<file path="src/rtl/unary_adder_1_10.sv">
// unary_adder_1_10 -- serial unary accumulator.
// Write mode: each 1 on stream A or stream B adds one to a WIDTH-bit counter.
// Read mode: the stored count is emitted on dout as a burst of 1s, one per
// unit, and the counter is drained as it goes.
// C is a sticky overflow flag. Only rst clears it.
// Build option: define UNARY_SATURATE_EN to make the counter saturate at
// 2^WIDTH-1 on overflow. Without it, the counter wraps around.
module unary_adder_1_10 #(
  parameter int WIDTH = 10
) (
  input  logic clk,
  input  logic rst,
  input  logic en,
  input  logic read_or_write,
  input  logic A,
  input  logic B,
  output logic dout,
  output logic C
);

  // Stored unit count. It is kept under this plain name so that it can be
  // read hierarchically.
  logic [WIDTH-1:0] count;
  logic             r_dout;
  logic             r_c;

  logic [1:0]       w_inc;
  logic [WIDTH:0]   w_next;
  logic             w_ovf;
  logic             w_count_nz;
  logic [WIDTH-1:0] w_wr_count;

  // The increment for this cycle is 0, 1 or 2. The sum is formed one bit
  // wider than the counter, so the carry out shows the overflow directly.
  assign w_inc      = {1'b0, A} + {1'b0, B};
  assign w_next     = {1'b0, count} + {{(WIDTH-1){1'b0}}, w_inc};
  assign w_ovf      = w_next[WIDTH];
  assign w_count_nz = |count;

`ifdef UNARY_SATURATE_EN
  // On overflow, clamp the count at the largest representable value.
  assign w_wr_count = w_ovf ? {WIDTH{1'b1}} : w_next[WIDTH-1:0];
`else
  // On overflow, drop the carry and keep the value modulo 2^WIDTH.
  assign w_wr_count = w_next[WIDTH-1:0];
`endif

  // State update. Reset comes first. en=0 freezes the count and C and
  // quietens dout. Write mode accumulates. Read mode drains one unit per cycle.
  always_ff @(posedge clk) begin
    if (rst) begin
      count  <= '0;
      r_dout <= 1'b0;
      r_c    <= 1'b0;
    end else if (!en) begin
      r_dout <= 1'b0;
    end else if (read_or_write) begin
      if (w_count_nz) begin
        r_dout <= 1'b1;
        count  <= count - 1'b1;
      end else begin
        r_dout <= 1'b0;
      end
    end else begin
      r_dout <= 1'b0;
      count  <= w_wr_count;
      if (w_ovf) begin
        r_c <= 1'b1;
      end
    end
  end

  assign dout = r_dout;
  assign C    = r_c;

endmodule

</file>
<file path="config.mk">
export PLATFORM = asap7
export DESIGN_NAME = unary_adder_1_10
export DESIGN_NICKNAME = d
export VERILOG_FILES = /design/src/rtl/unary_adder_1_10.sv
export SDC_FILE = /design/constraint.sdc
export NUM_CORES = 1
export LEC_CHECK = 0
export BUFFER_PORTS_ARGS = -buffer_cell BUFx3_ASAP7_75t_R
export CAP_MARGIN = 5
export CORE_ASPECT_RATIO = 0.75
export CORE_UTILIZATION = 40
export CORNER = TC
export DETAILED_ROUTE_END_ITERATION = 8
export PLACE_DENSITY_LB_ADDON = 0.3
export SYNTH_ARGS = -nofsm -noshare
export SYNTH_HDL_FRONTEND = slang
export SYNTH_SLANG_ARGS = --single-unit
</file>
<file path="constraint.sdc">
# times in ps, capacitances in fF
create_clock -name clk -period 350 [get_ports clk]
set_input_delay 17.5 -clock clk [delete_from_list [all_inputs] [get_ports clk]]
set_output_delay 17.5 -clock clk [all_outputs]
set_load 2 [all_outputs]
</file>
# [After elaboration in Yosys (flattened, before gate mapping)]
# Index checks and enable logic that the tools add are counted.
[word_totals] elab_cells=16 out_inout_bits=2 ff_bits=12 input_bits=6
[classes] bitwise_logic=2 n_reduce_logical=4 n_eq_ne=1 n_addsub=3 mux=3
[ops] operator="$mux W10" count=2
[ops] operator="$add A10 B2 Y11" count=1
[ops] operator="$reduce_or A10 Y1" count=1
[ops] operator="$sub A10 B1 Y10 const B" count=1
[ops] operator="$reduce_and A3 Y1" count=1
[ops] operator="$reduce_or A3 Y1" count=1
[ops] operator="$add A1 B1 Y2" count=1
[ops] operator="$ne A2 B1 Y1 const B" count=1
[ops] operator="$not A1 Y1" count=2
[ops] operator="$reduce_and A2 Y1" count=1
[ops] operator="$mux W1" count=1

# [Logic depth before layout (Yosys ltp)]
# Gate-level depths: netlist of run 1.
[logic_depth] ltp_word=3 mapped_depth=8 ltp_nobuf=7

# [Worst setup path after synthesis of run 1]
# OpenSTA, ideal clock, no wires.
[synth_path] path_kind="register to register" startpoint="reg count[0]" endpoint="reg count[4]" setup_slack_ps=67.5 n_path_buf=1 required_ps=331.3 stages_incl_launch_ff=9 period_less_slack_ps=282.5 arrival_time_ps=263.8 path_cell_list="DFFHQNx1 BUFx6f INVx1 FAx1 OR4x1 OA21x2 OR3x1 XOR2x2 AND2x2"
[synth_between] elab_chain_cells=3
[synth_lines] element="start, declared" line_no="23" text="logic [WIDTH-1:0] count;"
[synth_lines] element="start signal, assigned" line_no="60" text="count <= count - 1'b1;"
[synth_lines] element="start signal, assigned" line_no="66" text="count <= w_wr_count;"
[synth_lines] element="$sub A10 B1 Y10 / $reduce_or A10 Y1 (equally long branches)" line_no="60, 38"
[synth_lines] element="$mux W10 / $ne A2 B1 Y1 (equally long branches)"
[synth_lines] element="$mux W10 / $reduce_and A2 Y1 (equally long branches)"
# Parallel ways exist; a longest one is shown, timed or not. The select of a mux whose other input is x is not followed.
# A chain may end at the register's enable or synchronous reset.

# [Worst setup path in the final report of run 1]
# Same ends and word-level chain as after synthesis.

==> results.tsv, run 1 <==
metric	value	unit
synth unique cells	26	
DR WL/cell	1.30	um
Core Area	28.3	um2
sequential area share after synthesis	30.0	%
Max Fclk	3610	MHz
Worst path max stage delay	57	ps
Worst Path Required	382	ps
post-CTS setup buffers	0	
relative slew slack	77.1	%
I/O Buffers	7	
vias in the first global route	729	
global placement routability congestion	0.457	
filler instances	136	
Routed Antenna Nets	0	
H-tree levels	1	
DRC	0	
post-synthesis register bit count	12	
Hold Vio Cnt, Final	0	
final std cell area, no fill	13.2	um2
CTS tree	done	
via count	736	
syn_nets	93	
# diodes	0	
status	completed	
Initial Util	41.3	%
Ports	8	
maximum buffer depth of the clock tree	2	
leakage power	11.0	nW
# setup viols final	0	
FP Rows	17	
Slowest-stage cell, CP	DFFHQNx1	
Iter 0 DRT Violations	21	
DR vias/cell	5.66	
final worst path period share	79.2	%
crit path kind	reg2reg	
CP arrival	309	ps
RSZ-0062 raised after global routing	no	
die height	6.68	um
Slew @ Worst Pin	73.2	ps
CP Capture Type	flop	
pin count of the biggest net entering global routing	14	
Clock Latency Late Sink	41	ps
Final #Nets	105	
fin. max-slew vios	0	
Max Cap Viol	0	
GRT overflow	0	
placed wire-length estimate	129	um
Worst Skew	3.01	ps
Syn-to-layout area delta	13.1	%
die area	55.0	um2
setup TNS	0	ps
Routed WL	169	um
DR pass1 iterations	2	
synthesized instance count	86	
TritonCTS Buffers	3	
Mean Syn Cell Area	0.136	um2
total clock sinks	12	
fraction of layout cells with a size suffix above 1	38.5	%
Total GRT Usage	4.38	%
Netlist Area Pre-Place	11.7	um2
CP Launch Type	flop	
Hold Path Class	in2reg	
worst vdd ir	2.05	mV
placed cell area	12.8	um2
first-pass GRT wire length	299	um
CP cell instances	INVx1 -> FAx1 -> OR4x1 -> OA21x2 -> OR3x1 -> XOR2x2 -> AND2x2	
Yosys warning total	1	
critical path fanouts, max	4	
die width	8.24	um
min Tclk post-route	277	ps
Pwr Density	10600	nW/um2
Worst-path clk slew	22	ps
Root Driver	BUFx2	
-- sequential cells by signal, indices dropped and copies added, names as in the netlist --
register and cells:
C 1, count 10, dout 1
-- cells by family after synthesis --
logic type | share of synthesized area (%)
AND/OR/NAND/NOR | 32.1
AO/OA/AOI/OAI | 15.0
buffers and inverters | 9.38
flip-flops | 30.0
XOR/XNOR | 11.8
adder cells (fa/ha/maj) | 1.75
-- layout make-up --
class | count | area, um2 | area share (%)
multi-input combinational | 60 | 7.07 | 53.6
sequential | 12 | 3.50 | 26.5
timing repair buffer | 12 | 1.02 | 7.73
tap | 34 | 0.991 | 7.51
inverter | 9 | 0.394 | 2.98
clock buffer | 3 | 0.219 | 1.66
-- cell usage in the layout (no fill, tap or decap), types with 2 or more instances in the layout --
master | netlist | final
BUFx3 | 0 | 10
AOI21x1 | 2 | 2
AND2x4 | 2 | 2
AND4x2 | 2 | 2
AO21x2 | 4 | 4
OR3x1 | 8 | 8
DFFHQNx1 | 12 | 12
BUFx2 | 0 | 5
NAND3x1 | 3 | 3
OAI21x1 | 2 | 2
AND2x2 | 5 | 5
INVx1 | 9 | 9
AO221x2 | 2 | 2
AND3x1 | 5 | 5
OA21x2 | 2 | 2
XOR2x1 | 6 | 6
XOR2x2 | 2 | 2
OR4x1 | 5 | 5
NAND2x1 | 3 | 3
-- worst max-delay path, delay by kind of cell, from the launching register on --
| family | cells | cell delay, ps |
|---|---|---|
| flip-flops | 1 | 57 |
| adder cells (fa/ha/maj) | 1 | 33 |
| XOR/XNOR | 1 | 34 |
| AND/OR/NAND/NOR | 3 | 100 |
| buffers and inverters | 1 | 20 |
| AO/OA/AOI/OAI | 1 | 24 |
-- layer usage --
layer,wire [um],global-route usage (%),vias to the layer above
M7,0,0,-
M6,0,0,0
M5,5,1.42,0
M4,10,2.42,11
M3,74,7.45,25
M2,79,10.3,393
M1,-,-,307
-- power by group --
group          total, mW  internal, mW  switching, mW  leakage (nW)
Combinational     0.0599        0.0326         0.0274          8.08
Sequential        0.0585        0.0507        0.00785          2.67
Clock             0.0216       0.00886         0.0127         0.205
Total              0.140        0.0921         0.0479          11.0
-- Yosys cell counts --
cell      count  area, um2
DFFHQNx1     12       3.50
AOI21x1       2      0.233
OR3x1         8      0.700
XOR2x1        6       1.05
BUFx4f        1      0.117
AO31x2        1      0.233
NAND2x1       3      0.262
AND4x2        2      0.233
BUFx6f        4      0.583
OAI21x1       2      0.233
OR2x2         1     0.0875
OA211x2       1      0.117
OA21x2        2      0.204
XOR2x2        2      0.321
AND5x1        1      0.117
AND2x4        2      0.292
AND2x2        5      0.437
AO21x2        4      0.408
AND3x1        5      0.437
AND4x1        1      0.102
NAND3x1       3      0.481
OR4x1         5      0.510
AO221x2       2      0.321
FAx1          1      0.204
NOR2x1        1     0.0875
INVx1         9      0.394
-- per-stage QoR --
step	worst slack, ps	power, mW	instances	util, %	hold slack [ps]
2_1_floorplan	67.5	0.117	86	-	12.2
3_3_place_gp	68.6	0.120	125	45.4	30.3
3_5_place_dp	69.8	0.120	125	45.4	31.2
4_1_cts	72.5	0.140	130	46.7	10.0
5_1_grt	62.7	0.145	130	46.7	9.43
6_report	72.9	0.140	130	46.7	9.56
-- worst paths after layout --
| kind | endpoint | slack [ps] | depth (start not counted) | startpoint |
|---|---|---|---|---|
| worst min-delay path | dout$_SDFF_PP0_ | 10 | 4 | en |
| worst max register to register | count[4]$_SDFFE_PP0P_ | 73 | 7 | count[0]$_SDFFE_PP0P_ |
| worst max-delay path | count[4]$_SDFFE_PP0P_ | 73 | 7 | count[0]$_SDFFE_PP0P_ |
| worst min register to register | C$_SDFFE_PP0P_ | 52 | 1 | C$_SDFFE_PP0P_ |
-- what timing repair did --
action / CTS / global route
hold buffers: 2 / 0
endpoints found under the setup margin: 0 / 0
hold endpoints to repair: 2 / 0
gates resized for setup: 0 / 0
No activity file was read; power rests on OpenSTA's default activity.
==> inputs of run 2 (changes only) <==
==> constraint.sdc (replaced) <==
# times in ps, capacitances in fF
create_clock -name clk -period 260 [get_ports clk]
set_input_delay 13 -clock clk [delete_from_list [all_inputs] [get_ports clk]]
set_output_delay 13 -clock clk [all_outputs]
set_load 2 [all_outputs]
==> results.tsv, run 2 (synthesized netlist as in run 1, its figures left out) <==
metric	value	unit
DR vias/cell	5.81	
placed wire-length estimate	140	um
final non-filler cell total	146	
min Tclk post-route	265	ps
Syn-to-layout area delta	27.0	%
Core Area	28.3	um2
r2r startpoint	count[0]$_SDFFE_PP0P_	
CP cell instances	INVx4 -> FAx1 -> OR4x1 -> OR3x1 -> AO221x2 -> XOR2x1 -> AND2x2	
GRT overflow	0	
Routed WL	192	um
RSZ-0062 raised after global routing	yes	
Max Fclk	3770	MHz
Slowest-stage cell, CP	DFFHQNx1	
Seq pwr share	33.9	%
global placement routability congestion	0.458	
fin. max-slew vios	0	
relative slew slack	75.5	%
leakage power	13.3	nW
Iter 0 DRT Violations	25	
vias in the first global route	841	
Setup Slack @ Placement	-8.95	ps
Int Pwr	0.146	mW
Initial Util	41.3	%
register area	3.50	um2
final std cell area, no fill	14.8	um2
# setup viols final	2	
Top reg by flops	count	
placed cell area	13.7	um2
worst vdd ir	2.74	mV
setup TNS	-6.21	ps
status	finished with violations	
total clock sinks	12	
multi-input logic area	7.30	um2
Final #Nets	120	
CP arrival	304	ps
Slew @ Worst Pin	78.4	ps
final worst path period share	102	%
Levels on crit path	7	
most common cell after layout, fill and taps aside	BUFx3	
CP Launch Type	flop	
I/O Buffers	7	
placed insts	135	
Min-Delay Endpoint	dout$_SDFF_PP0_	
CP bufs+invs	1	
combinational share of power	49.0	%
Worst Path Required	299	ps
Pwr Density	14800	nW/um2
fraction of layout cells with a size suffix above 1	48.2	%
Ports	8	
die width	8.24	um
Reg2Reg Capture Point	count[6]$_SDFFE_PP0P_	
Clock Latency Late Sink	41	ps
Max Cap Viol	0	
first-pass GRT wire length	350	um
critical path fanouts, max	3	
Clock Power Share	17.2	%
most frequent cells in the layout	BUFx3 (24), DFFHQNx1 (12), INVx1 (8), OR3x1 (8), XOR2x1 (6)	
FP Rows	17	
switching share of total power	33.6	%
Post-CTS Resized	0	
H-tree levels	1	
pin count of the biggest net entering global routing	13	
Largest register FFs	10	
DRC	0	
filler instances	149	
Switch Pwr	0.0738	mW
setup ws final	-4.94	ps
Worst Hold Path Cells	4	
HP Start	rst	
Root Driver	BUFx2	
# diodes	0	
CTS tree	done	
Tot Pwr	0.219	mW
Worst Skew	2.69	ps
R2R depth	7	
die area	55.0	um2
maximum buffer depth of the clock tree	2	
R2R Setup Slk	-5	ps
die height	6.68	um
Routed Antenna Nets	0	
crit path kind	reg2reg	
Total GRT Usage	5.12	%
Hold Path Class	in2reg	
CP Capture Type	flop	
DR WL/cell	1.32	um
Worst path top cell family by delay	simple AND/OR/NAND/NOR gates	
via count	848	
Hold Vio Cnt, Final	0	
TritonCTS Buffers	3	
Worst-path clk slew	24	ps
DR pass1 iterations	2	
violated checks	negative setup slack	
Worst path max stage delay	65	ps
[run 2: worst max-delay path by stage]
stage	start	end	slack [ps]
2_1_floorplan	count[0]$_SDFFE_PP0P_	count[4]$_SDFFE_PP0P_	-11
3_5_place_dp	count[0]$_SDFFE_PP0P_	count[4]$_SDFFE_PP0P_	-9
3_3_place_gp	count[0]$_SDFFE_PP0P_	count[4]$_SDFFE_PP0P_	-6
4_1_cts	count[0]$_SDFFE_PP0P_	count[6]$_SDFFE_PP0P_	-3
6_report	count[0]$_SDFFE_PP0P_	count[6]$_SDFFE_PP0P_	-5
5_1_grt	count[0]$_SDFFE_PP0P_	count[6]$_SDFFE_PP0P_	-11
[run 2: tightest hold or removal path: stages]
cell   delay (ps)
BUFx2          13
BUFx3          16
OR4x1          15
INVx1           6
[run 2: routing by layer]
| layer | track usage [%] | wire length, um | vias up |
|---|---|---|---|
| M5 | 1.68 | 9 | 0 |
| M2 | 11.2 | 79 | 452 |
| M7 | 0 | 0 | - |
| M3 | 9.67 | 87 | 44 |
| M4 | 2.49 | 16 | 13 |
| M1 | - | - | 339 |
| M6 | 0 | 0 | 0 |
[run 2: power by group through the flow]
stage               Sequential [mW]  Clock (mW)  Combinational (mW)
floorplan                    0.0796           0              0.0791
global placement             0.0766           0              0.0975
detailed placement           0.0767           0              0.0980
CTS                          0.0742      0.0384               0.106
global route                 0.0748      0.0408               0.112
finish                       0.0743      0.0376               0.107
[run 2: final cells by class]
type	instances	share of cell area, %
Clock buffer	4	2.26
Tap cell	34	6.69
Inverter	9	2.95
Sequential cell	12	23.6
Multi-Input combinational cell	61	49.3
Timing Repair Buffer	26	15.2
[run 2: what timing repair did]
action / 4_1_cts / 5_1_grt
pin swaps: 1 / 3
cloned: 1 / 0
hold endpoints to repair: 2 / 0
endpoints found under the setup margin: 5 / 5
hold buffers: 2 / 0
setup buffers: 3 / 1
[run 2: metrics by stage]
stage                     hold WS, ps  util (%)
after CTS                        5.79      52.1
after global placement           25.5      48.7
after global routing             4.57      52.4
after detailed placement         26.4      48.7
after floorplan                  7.71         -
final                            6.89      52.4
==> inputs of run 3 (changes only) <==
--- a/config.mk
+++ b/config.mk
@@ -12,6 +12,7 @@
 export CORNER = TC
 export DETAILED_ROUTE_END_ITERATION = 8
 export PLACE_DENSITY_LB_ADDON = 0.3
+export SKIP_LAST_GASP = 1
 export SYNTH_ARGS = -nofsm -noshare
 export SYNTH_HDL_FRONTEND = slang
 export SYNTH_SLANG_ARGS = --single-unit
==> constraint.sdc (replaced) <==
# times in ps, capacitances in fF
create_clock -name clk -period 280 [get_ports clk]
set_input_delay 14 -clock clk [delete_from_list [all_inputs] [get_ports clk]]
set_output_delay 14 -clock clk [all_outputs]
set_load 2 [all_outputs]
==> results.tsv, run 3 (synthesized netlist as in run 1, its figures left out) <==
metric	value	unit
status	completed	
Worst path max stage delay	59	ps
I/O Buffers	7	
CP cell instances	INVx2 -> FAx1 -> OR4x1 -> OA21x2 -> OR3x1 -> XOR2x2 -> AND2x2	
r2r startpoint	count[0]$_SDFFE_PP0P_	
Hold Vio Cnt, Final	0	
Worst path top cell family by delay	simple AND/OR/NAND/NOR gates	
most frequent cells in the layout	BUFx3 (17), DFFHQNx1 (12), INVx1 (8), OR3x1 (8), XOR2x1 (6)	
DR vias/cell	5.55	
Worst Path Required	312	ps
Min-Delay Endpoint	dout$_SDFF_PP0_	
most common cell after layout, fill and taps aside	BUFx3	
GRT overflow	0	
# diodes	0	
wire length on M4	9	um
fin. max-slew vios	0	
die area	55.0	um2
CP Capture Type	flop	
HP Start	en	
Pwr Density	13300	nW/um2
Slowest-stage cell, CP	DFFHQNx1	
TritonCTS Buffers	3	
R2R Setup Slk	13	ps
leakage power	12.2	nW
total clock sinks	12	
Total GRT Usage	4.61	%
DR WL/cell	1.30	um
CP Launch Type	flop	
Routed WL	178	um
min Tclk post-route	267	ps
Initial Util	41.3	%
pin count of the biggest net entering global routing	14	
Clock Latency Late Sink	41	ps
Iter 0 DRT Violations	22	
Largest register FFs	10	
CP arrival	299	ps
relative slew slack	76.7	%
maximum buffer depth of the clock tree	2	
Final #Nets	112	
DRC	0	
# setup viols final	0	
Worst Hold Path Cells	4	
Reg2Reg Capture Point	count[4]$_SDFFE_PP0P_	
Routed Antenna Nets	0	
CTS tree	done	
H-tree levels	1	
Ports	8	
worst vdd ir	2.69	mV
Root Driver	BUFx2	
M2 WL	80	um
Worst Skew	2.41	ps
CP bufs+invs	1	
RSZ-0062 raised after global routing	no	
total length of routed M3 wires	81	um
FP Rows	17	
die width	8.24	um
Slew @ Worst Pin	74.5	ps
placed wire-length estimate	138	um
Worst-path clk slew	22	ps
Max Cap Viol	0	
first-pass GRT wire length	310	um
Top reg by flops	count	
Tot Pwr	0.183	mW
via count	761	
post-CTS setup buffers	0	
Hold Path Class	in2reg	
fraction of layout cells with a size suffix above 1	43.7	%
Max Fclk	3750	MHz
filler instances	141	
die height	6.68	um
Syn-to-layout area delta	18.5	%
vias in the first global route	728	
R2R depth	7	
DR pass1 iterations	4	
critical path fanouts, max	4	
setup TNS	0	ps
final worst path period share	95.3	%
global placement routability congestion	0.460	
crit path kind	reg2reg	
Core Area	28.3	um2
## run 3: cell count changes in the layout (fill, tap and decap cells not counted)
| cell | previous run | this run |
|---|---|---|
| INVx4 | 1 | 0 |
| BUFx3 | 24 | 17 |
| AO31x2 | 2 | 1 |
| BUFx4f | 1 | 0 |
| INVx2 | 0 | 1 |
## run 3: metrics by stage
step | area (um2) | setup slack (ps) | util (%) | std cells | hold WS (ps)
floorplan | 11.7 | 4.82 | - | 86 | 8.71
global placement | 13.5 | 13.9 | 47.6 | 132 | 26.5
detailed placement | 13.5 | 8.86 | 47.6 | 132 | 27.1
CTS | 13.8 | 12.1 | 48.9 | 137 | 6.19
global route | 13.8 | 2.44 | 48.9 | 137 | 4.98
finish | 13.8 | 13.2 | 48.9 | 137 | 6.28
## run 3: worst max-delay path by stage
stage / cells after the start / to / slack, ps / start
4_1_cts: 7 / count[4]$_SDFFE_PP0P_ / 12 / count[0]$_SDFFE_PP0P_
5_1_grt: 7 / count[4]$_SDFFE_PP0P_ / 2 / count[0]$_SDFFE_PP0P_
3_5_place_dp: 7 / count[4]$_SDFFE_PP0P_ / 9 / count[0]$_SDFFE_PP0P_
3_3_place_gp: 7 / count[4]$_SDFFE_PP0P_ / 14 / count[0]$_SDFFE_PP0P_
2_1_floorplan: 8 / count[4]$_SDFFE_PP0P_ / 5 / count[0]$_SDFFE_PP0P_
6_report: 7 / count[4]$_SDFFE_PP0P_ / 13 / count[0]$_SDFFE_PP0P_
## run 3: where the power goes
part           total (mW)  internal (mW)  leakage [nW]  switching (mW)
Clock              0.0271         0.0111         0.205          0.0160
Combinational      0.0871         0.0468          9.30          0.0403
Sequential         0.0692         0.0633          2.67         0.00592
Total               0.183          0.121          12.2          0.0622
## run 3: final cells by class
type,instances,area [um2],share of cell area (%)
clock buffers,3,0.219,1.58
inverters,9,0.408,2.95
multi-input cells,60,7.07,51.2
flip-flops and latches,12,3.50,25.3
well taps,34,0.991,7.17
repair buffers,19,1.63,11.8
## run 3: repair_timing
action,in CTS,in global routing
hold buffers,2,0
hold endpoints to repair,2,0
gates resized for setup,0,0
## run 3: worst register-to-register path, stage delays in order (launching register included)
cell and delay, ps:
DFFHQNx1 59, INVx2 16, FAx1 29, OR4x1 46
OA21x2 24, OR3x1 32, XOR2x2 34, AND2x2 19
## run 3: metal layers
metal	global-route usage, %	vias to the layer above	part of all wire, %
M4	2.27	9	5.1
M3	8.37	30	46
M5	1.42	0	3.4
M2	10.5	401	45
M6	0	0	0
M7	0	-	0
M1	-	321	-
